--- config.mk ---
export PLATFORM = asap7
export DESIGN_NAME = apb_manager
export DESIGN_NICKNAME = d
export VERILOG_FILES = /design/src/rtl/apb_manager.sv
export SDC_FILE = /design/constraint.sdc
export NUM_CORES = 1
export LEC_CHECK = 0
export ABC_AREA = 1
export BUFFER_PORTS_ARGS = -buffer_cell BUFx2_ASAP7_75t_R
export CAP_MARGIN = 20
export CORE_MARGIN = 1.2
export CORE_UTILIZATION = 50
export CORNER = TC
export DETAILED_ROUTE_END_ITERATION = 16
export GPL_TIMING_DRIVEN = 0
export PLACE_DENSITY = 0.91
export SYNTH_ARGS = -nofsm -noshare
export SYNTH_HDL_FRONTEND = slang
export SYNTH_SLANG_ARGS = --single-unit
--- constraint.sdc ---
# times in ps, capacitances in fF
create_clock -name clk -period 250 [get_ports clk]
set_input_delay 37.5 -clock clk [delete_from_list [all_inputs] [get_ports clk]]
set_output_delay 37.5 -clock clk [all_outputs]
set_load 2 [all_outputs]
--- src/rtl/apb_manager.sv ---
// APB manager: turns a valid/ready request into one APB transfer and returns the response.
// Optional ACCESS wait-state timeout is compiled in with `define APB_MANAGER_TIMEOUT_EN.
module apb_manager #(
  parameter int AddrWidth     = 32,
  parameter int DataWidth     = 32,
  parameter int TimeoutCycles = 16
) (
  input  logic                 clk,
  input  logic                 nReset,
  input  logic                 reqValid,
  output logic                 reqReady,
  input  logic [AddrWidth-1:0] reqAddr,
  input  logic [DataWidth-1:0] reqWData,
  input  logic                 reqWrite,
  output logic                 rspValid,
  input  logic                 rspReady,
  output logic [DataWidth-1:0] rspRData,
  output logic                 rspErr,
  output logic                 rspTimeout,
  output logic [AddrWidth-1:0] addr,
  output logic [DataWidth-1:0] wData,
  output logic                 write,
  output logic                 sel,
  output logic                 enable,
  input  logic [DataWidth-1:0] rData,
  input  logic                 subErr,
  input  logic                 readyOut
);

  typedef enum logic [1:0] {IDLE, SETUP, ACCESS, RESP} state_t;

  state_t state;
  state_t state_next;
  logic   req_accept;
  logic   access_timeout;
  logic   sel_next;
  logic   enable_next;
  logic   rsp_valid_next;
  logic   req_ready_next;

  if (TimeoutCycles < 1) begin : g_param_check
    $error("apb_manager: TimeoutCycles must be at least 1");
  end

  // A request is taken only when the registered reqReady was already visible to the requester.
  assign req_accept = (state == IDLE) && reqValid && reqReady;

`ifdef APB_MANAGER_TIMEOUT_EN
  localparam int CntWidth = $clog2(TimeoutCycles + 1);

  logic [CntWidth-1:0] wait_cnt;

  assign access_timeout = (state == ACCESS) && !readyOut &&
                          (wait_cnt == CntWidth'(TimeoutCycles - 1));

  always_ff @(posedge clk or negedge nReset) begin
    if (!nReset) begin
      wait_cnt   <= '0;
      rspTimeout <= 1'b0;
    end else begin
      if (state_next == SETUP) begin
        wait_cnt <= '0;
      end else if (state == ACCESS && !readyOut) begin
        wait_cnt <= wait_cnt + CntWidth'(1);
      end
      if (state == ACCESS && readyOut) begin
        rspTimeout <= 1'b0;
      end else if (access_timeout) begin
        rspTimeout <= 1'b1;
      end
    end
  end
`else
  assign access_timeout = 1'b0;
  assign rspTimeout     = 1'b0;
`endif

  always_ff @(posedge clk or negedge nReset) begin
    if (!nReset) begin
      state    <= IDLE;
      sel      <= 1'b0;
      enable   <= 1'b0;
      rspValid <= 1'b0;
      reqReady <= 1'b0;
    end else begin
      state    <= state_next;
      sel      <= sel_next;
      enable   <= enable_next;
      rspValid <= rsp_valid_next;
      reqReady <= req_ready_next;
    end
  end

  // Handshake outputs are decoded from the next state so they are registered yet cycle-exact.
  always_comb begin
    state_next     = state;
    sel_next       = 1'b0;
    enable_next    = 1'b0;
    rsp_valid_next = 1'b0;
    req_ready_next = 1'b0;
    case (state)
      IDLE:    if (req_accept) state_next = SETUP;
      SETUP:   state_next = ACCESS;
      ACCESS:  if (readyOut || access_timeout) state_next = RESP;
      RESP:    if (rspReady) state_next = IDLE;
      default: state_next = IDLE;
    endcase
    case (state_next)
      IDLE:    req_ready_next = 1'b1;
      SETUP:   sel_next       = 1'b1;
      ACCESS: begin
        sel_next    = 1'b1;
        enable_next = 1'b1;
      end
      RESP:    rsp_valid_next = 1'b1;
      default: req_ready_next = 1'b0;
    endcase
  end

  // Transfer fields hold their last value; response fields only move when ACCESS completes.
  always_ff @(posedge clk or negedge nReset) begin
    if (!nReset) begin
      addr     <= '0;
      wData    <= '0;
      write    <= 1'b0;
      rspRData <= '0;
      rspErr   <= 1'b0;
    end else begin
      if (req_accept) begin
        addr  <= reqAddr;
        wData <= reqWData;
        write <= reqWrite;
      end
      if (state == ACCESS && readyOut) begin
        rspErr   <= subErr;
        rspRData <= write ? '0 : rData;
      end else if (access_timeout) begin
        rspErr   <= 1'b1;
        rspRData <= '0;
      end
    end
  end

endmodule

==> impl_metrics.csv, run 1 <==
group,metric,value,unit
global_route,grt_pass1_vias,5763,
setup_path,worst-path-buf-inv,3,
setup_path,max_stage_delay,62,ps
timing,report.final.hold_viol_count,0,
timing,fin_tns_setup,0,ps
setup_path,critPathLaunch,"write$_DFFE_PN0P_",
synthesis,ys_seq_area_frac,0.557,
detailed_routing,drt_pass1_iterations,3,
clock_network,cts_sinks,104,
synthesis,yosysUniqueCellTypes,18,
power_and_ir_drop,p_leak,69.1,nW
placement,place_congestion,0.567,
global_route,overflow,0,
clock_network,cts_buffers,9,
final_layout,area.growth.synth_to_final,44.5,%
detailed_routing,ant_nets,0,
floorplanning,boundaryPins,206,
global_route,m4_usage,0.0440,
placement,io_buffers,204,
setup_path,regToRegSetupSlack,14,ps
floorplanning,fp.dieW,14.3,um
final_layout,nFillCells,565,
timing,min_period_over_period,0.957,
setup_path,crit_chain,"BUFx4f -> INVx1 -> BUFx2",
floorplanning,core_area,137,sq um
detailed_routing,finalWirelength,1.73,mm
synthesis,synth_compound_area_frac,0.165,
power_and_ir_drop,peakVddDrop,8.82,mV
setup_path,ff2ff_path_depth,5,
setup_path,endpoint,"write",
setup_path,critical-path-top-delay-family,"buffers and inverters",
synthesis,synthAdderAreaFrac,0,
floorplanning,die_h,14.3,um
setup_path,setup.worst_path.end_class,"output pin",
timing,max_freq,4180,MHz
timing,whs,6.34,ps
floorplanning,die-area,204,sq um
clock_network,htree_levels,3,
synthesis,synth_comb_area_leader,"simple AND/OR/NAND/NOR gates",
floorplanning,placementRows,43,
global_route,grt-busiest-layer,"M2",
detailed_routing,drt-initial-drc-count,139,
clock_network,ctsRootBufferMaster,"BUFx4",
detailed_routing,vias_per_cell,5.81,
setup_path,reg2reg_from,"state[0]$_DFF_PN0_",
clock_network,clk_latency,65,ps
timing,min_period,239,ps
synthesis,synth.avg_cell_area,0.148,sq um
setup_path,worstPathMaxFanout,16,
setup_path,critPathArrivalTime,202,ps
final_layout,regArea,39.4,sq um
final_layout,drive_above_1_share,0.392,
detailed_routing,avgRoutedWirePerCell,1.75,um
global_route,m3_usage,0.217,
outcome,status,"completed",
final_layout,final_util,0.745,
setup_path,required,213,ps
timing,finalSetupViolCount,0,
setup_path,worstSetupStartpointType,"register",
setup_path,cp.depth,3,
clock_network,cts_tree,"built",
final_layout,final_nets,1004,
timing,report.final.slew_viol_count,0,
detailed_routing,via_count,5745,
detailed_routing,remaining_drc_errors,0,
global_route,grt_pass1_wl,2.83,mm
timing,worst_slack,10.8,ps
synthesis,ys.warnings.count,1,
timing,slew-limit-headroom,0.706,
job,maxCapViolations,0,
synthesis,synthesis.area,70.8,sq um
global_route,grt_use_m2,0.220,
final_layout,insertedDiodeCount,0,
setup_path,reg2reg_to,"rspRData[6]$_DFFE_PN0P_",
global_route,grt.total_usage,0.106,
placement,dp_slack,4.84,ps
timing,worst_slew_pin_slew,94.2,ps
placement,place_hpwl,1.29,mm
setup_path,cp_slowest_cell,"DFFASRHQNx1",
global_route,grt_max_degree,46,
synthesis,synth_xor_area_frac,0,
worst_hold_path,hold_class,"in2reg",
power_and_ir_drop,power.density,22600,nW/um^2
synthesis,synth_seq_cells,104,
setup_path,path_class,"reg2out",
final_layout,multi_input_area,24.3,sq um
timing,worst_clock_skew,3.77,ps
floorplanning,initial_core_util,0.516,
synthesis,yosys.area_share.simple,0.179,
synthesis,syn_inst,479,
timing,rsz0062_at_grt,"false",
clock_network,clk_pin_slew,27,ps
clock_network,cts_buffer_depth,2,
-- Yosys cell counts, drive strengths merged --
library cell | instances | area (sq um)
TIELO | 1 | 0.0437
INV | 105 | 4.62
NOR3 | 1 | 0.160
NAND3 | 1 | 0.160
AOI21 | 3 | 0.350
NAND2 | 133 | 11.7
NOR2 | 4 | 0.408
DFFASRHQN | 104 | 39.4
OR2 | 1 | 0.0875
AND2 | 2 | 0.175
BUF | 26 | 2.33
OAI21 | 97 | 11.3
TIEHI | 1 | 0.0437
-- flip-flops by register name, indices dropped and copies added, names as in the netlist --
name,count
rspErr,1
state,2
reqReady,1
rspValid,1
write,1
enable,1
rspRData,32
sel,1
wData,32
addr,32
-- power by group --
part,switching [mW],internal [mW]
combinational,0.665,0.469
sequential,0.154,0.794
clock,0.145,0.0882
-- layout by cell type (no fill, tap or decap), drive strengths merged --
master     synthesis  routed
OR2                1       1
TIEHI              1     104
OAI21             97      97
AOI21              3       3
NOR2               4       4
BUF               26     346
NOR3               1       1
INV              105     106
TIELO              1       1
DFFASRHQN        104     104
AND2               2       2
NAND2            133     133
NAND3              1       1
-- cell type report --
| cell class | count | area share |
|---|---|---|
| tie cells | 105 | 0.0449 |
| multi-input cells | 242 | 0.238 |
| repair buffers | 309 | 0.227 |
| clock buffers | 12 | 0.0121 |
| flip-flops and latches | 104 | 0.385 |
| well taps | 86 | 0.0245 |
| clock inverters | 1 | 0.000713 |
| plain buffers | 25 | 0.0225 |
| inverters | 105 | 0.0452 |
-- what timing repair did --
item                                   4_1_cts  5_1_grt
endpoints found under the hold margin      118        0
pin swaps                                    0        0
setup endpoints to repair                    1        8
setup buffers                                0        2
resized for setup                            1        1
hold buffers                               101        0
-- through the flow --
step | instance area [sq um] | instances | total power [mW]
global route | 102 | 989 | 2.41
CTS | 102 | 987 | 2.31
detailed placement | 93.5 | 874 | 2.06
finish | 102 | 989 | 2.32
global placement | 92.7 | 872 | 2.03
floorplan | 75.3 | 582 | 1.67
-- worst reg2reg max path, delay by kind of cell (launching register included) --
kind	cells	stage delay, ps
AND/OR/NAND/NOR	2	60
buffers and inverters	2	66
flip-flops	1	80
AO/OA/AOI/OAI	1	11
-- worst min-delay path by stage --
stage / end / slack, ps / startpoint / depth (start not counted)
2_1_floorplan: addr[0]$_DFFE_PN0P_ / 16 / nReset / 0
3_5_place_dp: wData[28]$_DFFE_PN0P_ / 46 / nReset / 1
5_1_grt: wData[20]$_DFFE_PN0P_ / 2 / reqWData[20] / 4
4_1_cts: rspErr$_DFFE_PN0P_ / 4 / subErr / 4
6_report: wData[11]$_DFFE_PN0P_ / 6 / reqWData[11] / 4
3_3_place_gp: addr[17]$_DFFE_PN0P_ / 56 / addr[17]$_DFFE_PN0P_ / 1
-- metal layers --
metal | up-vias | routed length, um
M1 | 2145 | -
M6 | 0 | 0
M7 | - | 0
M3 | 467 | 863
M4 | 113 | 214
M5 | 0 | 94
M2 | 3020 | 562
-- kinds of logic (layout without fill, tap and decap cells) --
group / Yosys count / after routing
AND/OR/NAND/NOR: 142 / 142
flip-flops: 104 / 104
AO/OA/AOI/OAI: 100 / 100
other: 2 / 105
buffers and inverters: 131 / 452
(Power assumes the default switching activity.)
==> run 2: changes to the inputs <==
--- a/config.mk
+++ b/config.mk
@@ -5,7 +5,7 @@
 export SDC_FILE = /design/constraint.sdc
 export NUM_CORES = 1
 export LEC_CHECK = 0
-export ABC_AREA = 1
+export ABC_AREA = 0
 export BUFFER_PORTS_ARGS = -buffer_cell BUFx2_ASAP7_75t_R
 export CAP_MARGIN = 20
 export CORE_MARGIN = 1.2
@@ -13,7 +13,7 @@
 export CORNER = TC
 export DETAILED_ROUTE_END_ITERATION = 16
 export GPL_TIMING_DRIVEN = 0
-export PLACE_DENSITY = 0.91
+export PLACE_DENSITY = 0.9
 export SYNTH_ARGS = -nofsm -noshare
 export SYNTH_HDL_FRONTEND = slang
 export SYNTH_SLANG_ARGS = --single-unit
==> impl_metrics.csv, run 2 <==
group,metric,value,unit
floorplanning,die-area,208,sq um
setup_path,critPathArrivalTime,201,ps
setup_path,worst-path-buf-inv,3,
setup_path,critical-path-top-delay-family,"flip-flops",
final_layout,nFillCells,647,
placement,placed_area,94.9,sq um
setup_path,required,213,ps
global_route,grt.total_usage,0.105,
detailed_routing,finalWirelength,1.90,mm
power_and_ir_drop,p_int,1.61,mW
clock_network,ctsRootBufferMaster,"BUFx4",
timing,report.final.slew_viol_count,0,
clock_network,cts_buffer_depth,2,
timing,worst_slew_pin_slew,83.4,ps
synthesis,yosys-top-cells-area,"DFFASRHQNx1 (55%), AND4x1 (9.0%), AO21x2 (8.6%)",
detailed_routing,avgRoutedWirePerCell,1.94,um
detailed_routing,drt_pass1_iterations,4,
synthesis,synth_seq_cells,104,
placement,dp_cells,894,
setup_path,cp_slowest_cell,"DFFASRHQNx1",
synthesis,ys_seq_area_frac,0.546,
global_route,grt_max_degree,47,
setup_path,setup.worst_path.end_class,"output pin",
final_layout,multi_input_area,23.9,sq um
setup_path,crit_chain,"INVx2 -> BUFx6f -> BUFx2",
power_and_ir_drop,power.density,24900,nW/um^2
placement,place_congestion,0.546,
global_route,overflow,0,
detailed_routing,drt-m2-wl,628,um
final_layout,insertedDiodeCount,0,
final_layout,fin_cells,979,
final_layout,drive_above_1_share,0.523,
timing,worst_clock_skew,3.95,ps
clock_network,cts_tree,"built",
power_and_ir_drop,p_sw,0.922,mW
power_and_ir_drop,peakVddDrop,10.1,mV
power_and_ir_drop,clkPwrFrac,0.101,
detailed_routing,via_count,6225,
detailed_routing,drt-initial-drc-count,154,
clock_network,clk_pin_slew,27,ps
final_layout,final_area,102,sq um
placement,io_buffers,204,
synthesis,synthesis.area,72.2,sq um
synthesis,syn_inst,499,
setup_path,worstSetupStartpointType,"register",
detailed_routing,route.m4.wl,287,um
power_and_ir_drop,swShare,0.365,
setup_path,worstPathMaxFanout,10,
floorplanning,initial_core_util,0.521,
timing,max_freq,4190,MHz
detailed_routing,remaining_drc_errors,0,
job,maxCapViolations,0,
detailed_routing,vias_per_cell,6.36,
final_layout,most-common-layout-cells,"BUFx2 (295), INVx1 (105), DFFASRHQNx1 (104), TIEHIx1 (104), AND4x1 (64)",
synthesis,synth_top_area_cell,"DFFASRHQNx1",
final_layout,regArea,39.4,sq um
synthesis,yosysMostFrequentCell,"INVx1",
global_route,grt_pass1_vias,5604,
clock_network,cts_sinks,104,
setup_path,regToRegSetupSlack,17,ps
timing,whs,3.27,ps
clock_network,htree_levels,3,
floorplanning,placementRows,43,
setup_path,max_stage_delay,69,ps
final_layout,final_common_cell,"BUFx2",
final_layout,area.growth.synth_to_final,40.8,%
floorplanning,fp.dieW,14.4,um
global_route,grt_pass1_wl,2.81,mm
power_and_ir_drop,p_seq_frac,0.356,
power_and_ir_drop,p_leak,72.7,nW
synthesis,async_reset_ff_frac,1.00,
timing,finalSetupViolCount,0,
final_layout,top_regs,"addr: 32 flops, rspRData: 32 flops, wData: 32 flops",
timing,fin_tns_setup,0,ps
synthesis,yosysUniqueCellTypes,22,
worst_hold_path,hold_class,"in2reg",
timing,min_period_over_period,0.954,
synthesis,synth.avg_cell_area,0.145,sq um
clock_network,clk_latency,65,ps
placement,place_hpwl,1.38,mm
detailed_routing,ant_nets,0,
floorplanning,die_h,14.4,um
outcome,status,"completed",
power_and_ir_drop,p_total,2.53,mW
final_layout,final_nets,991,
floorplanning,boundaryPins,206,
synthesis,yosysTopAreaCellShare,0.546,
setup_path,path_class,"reg2out",
synthesis,ys.flop_type,"DFFASRHQNx1",
clock_network,cts_buffers,9,
floorplanning,core_area,139,sq um
timing,slew-limit-headroom,0.739,
synthesis,ys.warnings.count,1,
timing,report.final.hold_viol_count,0,
power_and_ir_drop,pwr-share-comb,0.543,
synthesis,synth_common_cells,"INVx1 (105), DFFASRHQNx1 (104), AND4x1 (64)",
timing,rsz0062_at_grt,"false",
detailed_routing,wl_m3,886,um
timing,min_period,239,ps
==> run 2: cell types whose count changed in the layout (fill, tap and decap cells not counted), sizes merged, moves of 33 or more <==
| cell | previous run | this run |
|---|---|---|
| AND4 | 0 | 64 |
| NAND2 | 133 | 3 |
| OAI21 | 97 | 1 |
| AO21 | 0 | 68 |
| OA21 | 0 | 36 |
| OR3 | 0 | 34 |
| AND2 | 2 | 35 |
==> run 2: worst min-delay path, delay by kind of cell <==
family | cells | cell delay, ps
compound gates | 1 | 19
buf+inv | 1 | 15
simple gates | 1 | 14
==> run 2: cells by family after synthesis <==
logic type      synth area share
simple gates               0.184
other cells              0.00121
flops                      0.546
buf+inv                    0.121
compound gates             0.147
==> run 2: what timing repair did <==
item,in CTS,in global routing
setup buffers,2,3
endpoints found under the hold margin,35,46
hold buffers,18,46
resized for setup,2,2
setup endpoints to repair,2,3
==> run 2: final timing paths <==
check,start,to,depth (start not counted)
max reg2reg,state[1]$_DFF_PN0_,rspRData[24]$_DFFE_PN0P_,4
min,reqWData[13],wData[13]$_DFFE_PN0P_,3
min in group asynchronous,nReset,addr[0]$_DFFE_PN0P_,4
min reg2reg,wData[0]$_DFFE_PN0P_,wData[0]$_DFFE_PN0P_,2
max in group asynchronous,nReset,addr[11]$_DFFE_PN0P_,4
max,reqReady$_DFF_PN0_,reqReady,3
==> run 2: power by group through the flow <==
| stage | registers, mW | clock network [mW] | logic (mW) |
|---|---|---|---|
| floorplan | 0.913 | 0 | 0.913 |
| global placement | 0.921 | 0 | 1.29 |
| detailed placement | 0.928 | 0 | 1.31 |
| CTS | 0.908 | 0.258 | 1.33 |
| global route | 0.912 | 0.272 | 1.43 |
| finish | 0.902 | 0.255 | 1.37 |
==> run 2: metrics by stage <==
stage / utilization / setup slack [ps]
4_1_cts: 0.707 / 0.369
2_1_floorplan: - / 30.4
5_1_grt: 0.734 / 2.32
6_report: 0.734 / 11.4
3_3_place_gp: 0.679 / 18.1
3_5_place_dp: 0.685 / 15.2
==> run 2: area by class of cell <==
cell class	instances	area share
Tie cell	105	0.0452
Clock inverter	2	0.00158
Timing Repair Buffer	275	0.205
Clock buffer	14	0.0139
Buffer	42	0.0413
Inverter	106	0.0457
Sequential cell	104	0.388
Multi-Input combinational cell	245	0.235
Tap cell	86	0.0247
==> run 2: metal layers <==
layer / part of all wire / vias to the layer above / track usage
M1: - / 2295 / -
M2: 0.33 / 3278 / 0.236
M3: 0.47 / 550 / 0.189
M4: 0.15 / 102 / 0.0545
M5: 0.052 / 0 / 0.0413
M6: 0 / 0 / 0
M7: 0 / - / 0
==> run 3: changes to the inputs <==
--- a/config.mk
+++ b/config.mk
@@ -6,11 +6,12 @@
 export NUM_CORES = 1
 export LEC_CHECK = 0
 export ABC_AREA = 0
-export BUFFER_PORTS_ARGS = -buffer_cell BUFx2_ASAP7_75t_R
+export BUFFER_PORTS_ARGS = -buffer_cell BUFx4_ASAP7_75t_R
 export CAP_MARGIN = 20
 export CORE_MARGIN = 1.2
 export CORE_UTILIZATION = 50
 export CORNER = TC
+export CTS_BUF_LIST = BUFx8_ASAP7_75t_R
 export DETAILED_ROUTE_END_ITERATION = 16
 export GPL_TIMING_DRIVEN = 0
 export PLACE_DENSITY = 0.9
==> impl_metrics.csv, run 3 (synthesized netlist as in run 2, its figures left out) <==
group,metric,value,unit
detailed_routing,route.m4.wl,277,um
timing,report.final.hold_viol_count,0,
timing,fin_tns_setup,0,ps
final_layout,drive_above_1_share,0.479,
floorplanning,die-area,208,sq um
power_and_ir_drop,p_int,1.77,mW
floorplanning,core_area,139,sq um
global_route,grt.total_usage,0.106,
detailed_routing,via_count,5808,
timing,slew-limit-headroom,0.163,
final_layout,area.growth.synth_to_final,41.3,%
floorplanning,boundaryPins,206,
floorplanning,placementRows,43,
setup_path,critPathArrivalTime,205,ps
final_layout,top_regs,"addr: 32 flops, rspRData: 32 flops, wData: 32 flops",
floorplanning,die_h,14.4,um
clock_network,cts_buffer_depth,2,
placement,place_hpwl,1.43,mm
placement,placed_area,100,sq um
detailed_routing,drt-m2-wl,596,um
final_layout,final_area,102,sq um
detailed_routing,wl_m3,808,um
detailed_routing,vias_per_cell,6.40,
timing,rsz0062_at_grt,"false",
power_and_ir_drop,swShare,0.340,
setup_path,path_class,"reg2out",
setup_path,worstSetupStartpointType,"register",
detailed_routing,ant_nets,0,
power_and_ir_drop,p_total,2.68,mW
detailed_routing,avgRoutedWirePerCell,1.99,um
final_layout,final_common_cell,"BUFx4",
power_and_ir_drop,clkPwrFrac,0.107,
power_and_ir_drop,power.density,26200,nW/um^2
global_route,grt_max_degree,105,
outcome,status,"completed",
timing,finalSetupViolCount,0,
timing,report.final.slew_viol_count,0,
detailed_routing,drt_pass1_iterations,3,
global_route,grt_pass1_wl,2.86,mm
global_route,overflow,0,
final_layout,most-common-layout-cells,"BUFx4 (204), INVx1 (107), DFFASRHQNx1 (104), TIEHIx1 (104), AND4x1 (64)",
floorplanning,initial_core_util,0.521,
clock_network,htree_levels,3,
clock_network,clk_latency,56,ps
detailed_routing,remaining_drc_errors,0,
final_layout,nFillCells,643,
global_route,grt_pass1_vias,5580,
clock_network,cts_sinks,104,
detailed_routing,drt-initial-drc-count,211,
power_and_ir_drop,peakVddDrop,10.3,mV
detailed_routing,finalWirelength,1.81,mm
clock_network,clk_pin_slew,18,ps
clock_network,cts_buffers,9,
setup_path,worstPathMaxFanout,10,
power_and_ir_drop,p_leak,77.7,nW
worst_hold_path,hold_class,"in2async",
setup_path,setup.worst_path.end_class,"output pin",
timing,max_freq,4130,MHz
floorplanning,fp.dieW,14.4,um
placement,place_congestion,0.572,
setup_path,required,213,ps
final_layout,final_nets,921,
placement,io_buffers,204,
final_layout,insertedDiodeCount,0,
job,maxCapViolations,0,
clock_network,ctsRootBufferMaster,"BUFx8",
power_and_ir_drop,pwr-share-comb,0.552,
timing,worst_clock_skew,4.42,ps
timing,min_period,242,ps
power_and_ir_drop,p_sw,0.909,mW
clock_network,cts_tree,"built",
timing,worst_slew_pin_slew,268,ps
timing,min_period_over_period,0.969,
power_and_ir_drop,p_seq_frac,0.341,
==> run 3: cell count changes in the layout (fill, tap and decap cells not counted), moves of 2 or more <==
cell    delta
BUFx2    -270
BUFx4    +195
BUFx8      +9
BUFx3      -4
INVx2      +3
BUFx6f     -2
INVx1      +2
==> run 3: power by group through the flow <==
stage                     logic (mW)  clock network (mW)  registers [mW]
after floorplan                0.913                   0           0.913
after global placement          1.45                   0           0.923
after CTS                       1.48               0.289           0.913
after global routing            1.54               0.304           0.923
final                           1.48               0.288           0.911
after detailed placement        1.47                   0           0.929
==> run 3: critical path: stages (launching register included) <==
cell	delay, ps
DFFASRHQNx1	69
INVx2	20
BUFx3	29
BUFx4	31
==> run 3: what timing repair did <==
item | in CTS | in global routing
hold buffers | 0 | 0
resized for setup | 1 | 0
setup buffers | 1 | 0
endpoints found under the setup margin | 2 | 0
==> run 3: layer usage <==
layer  up-vias  part of all wire  global-route usage
M4         114              0.15              0.0540
M6           2           0.00055                   0
M3         508              0.45               0.199
M5           4             0.066              0.0502
M2        3026              0.33               0.224
M1        2154                 -                   -
M7           -            0.0011                   0
==> run 3: worst paths after layout <==
| check | to | cells past startpoint | from | slack, ps |
|---|---|---|---|---|
| worst max-delay path | reqReady | 3 | reqReady$_DFF_PN0_ | 8 |
| worst min-delay path | wData[17]$_DFFE_PN0P_ | 1 | nReset | 19 |
| worst max register to register | addr[19]$_DFFE_PN0P_ | 5 | state[0]$_DFF_PN0_ | 10 |
| worst min register to register | wData[31]$_DFFE_PN0P_ | 2 | wData[31]$_DFFE_PN0P_ | 70 |
| max in group asynchronous | rspRData[9]$_DFFE_PN0P_ | 1 | nReset | 163 |
| min in group clk | wData[0]$_DFFE_PN0P_ | 3 | reqWData[0] | 22 |
==> run 3: metrics by stage <==
stage / cells / hold slack [ps] / util / setup slack, ps
global placement: 892 / 69.7 / 0.722 / 19.9
CTS: 908 / 19.6 / 0.737 / 5.58
global route: 908 / 19.7 / 0.737 / 0.944
finish: 908 / 19.4 / 0.737 / 7.83
detailed placement: 892 / 69.8 / 0.722 / 15.0
floorplan: 602 / 16.3 / - / 30.4
==> run 3: area by class of cell <==
type / count / area (sq um) / share of cell area
Sequential cell: 104 / 39.4 / 0.386
Multi-Input combinational cell: 245 / 23.9 / 0.235
Timing Repair Buffer: 205 / 20.9 / 0.205
Inverter: 106 / 4.65 / 0.0456
Tie cell: 105 / 4.59 / 0.0450
Buffer: 42 / 4.13 / 0.0404
Tap cell: 86 / 2.51 / 0.0246
Clock buffer: 9 / 1.57 / 0.0154
Clock inverter: 6 / 0.350 / 0.00343
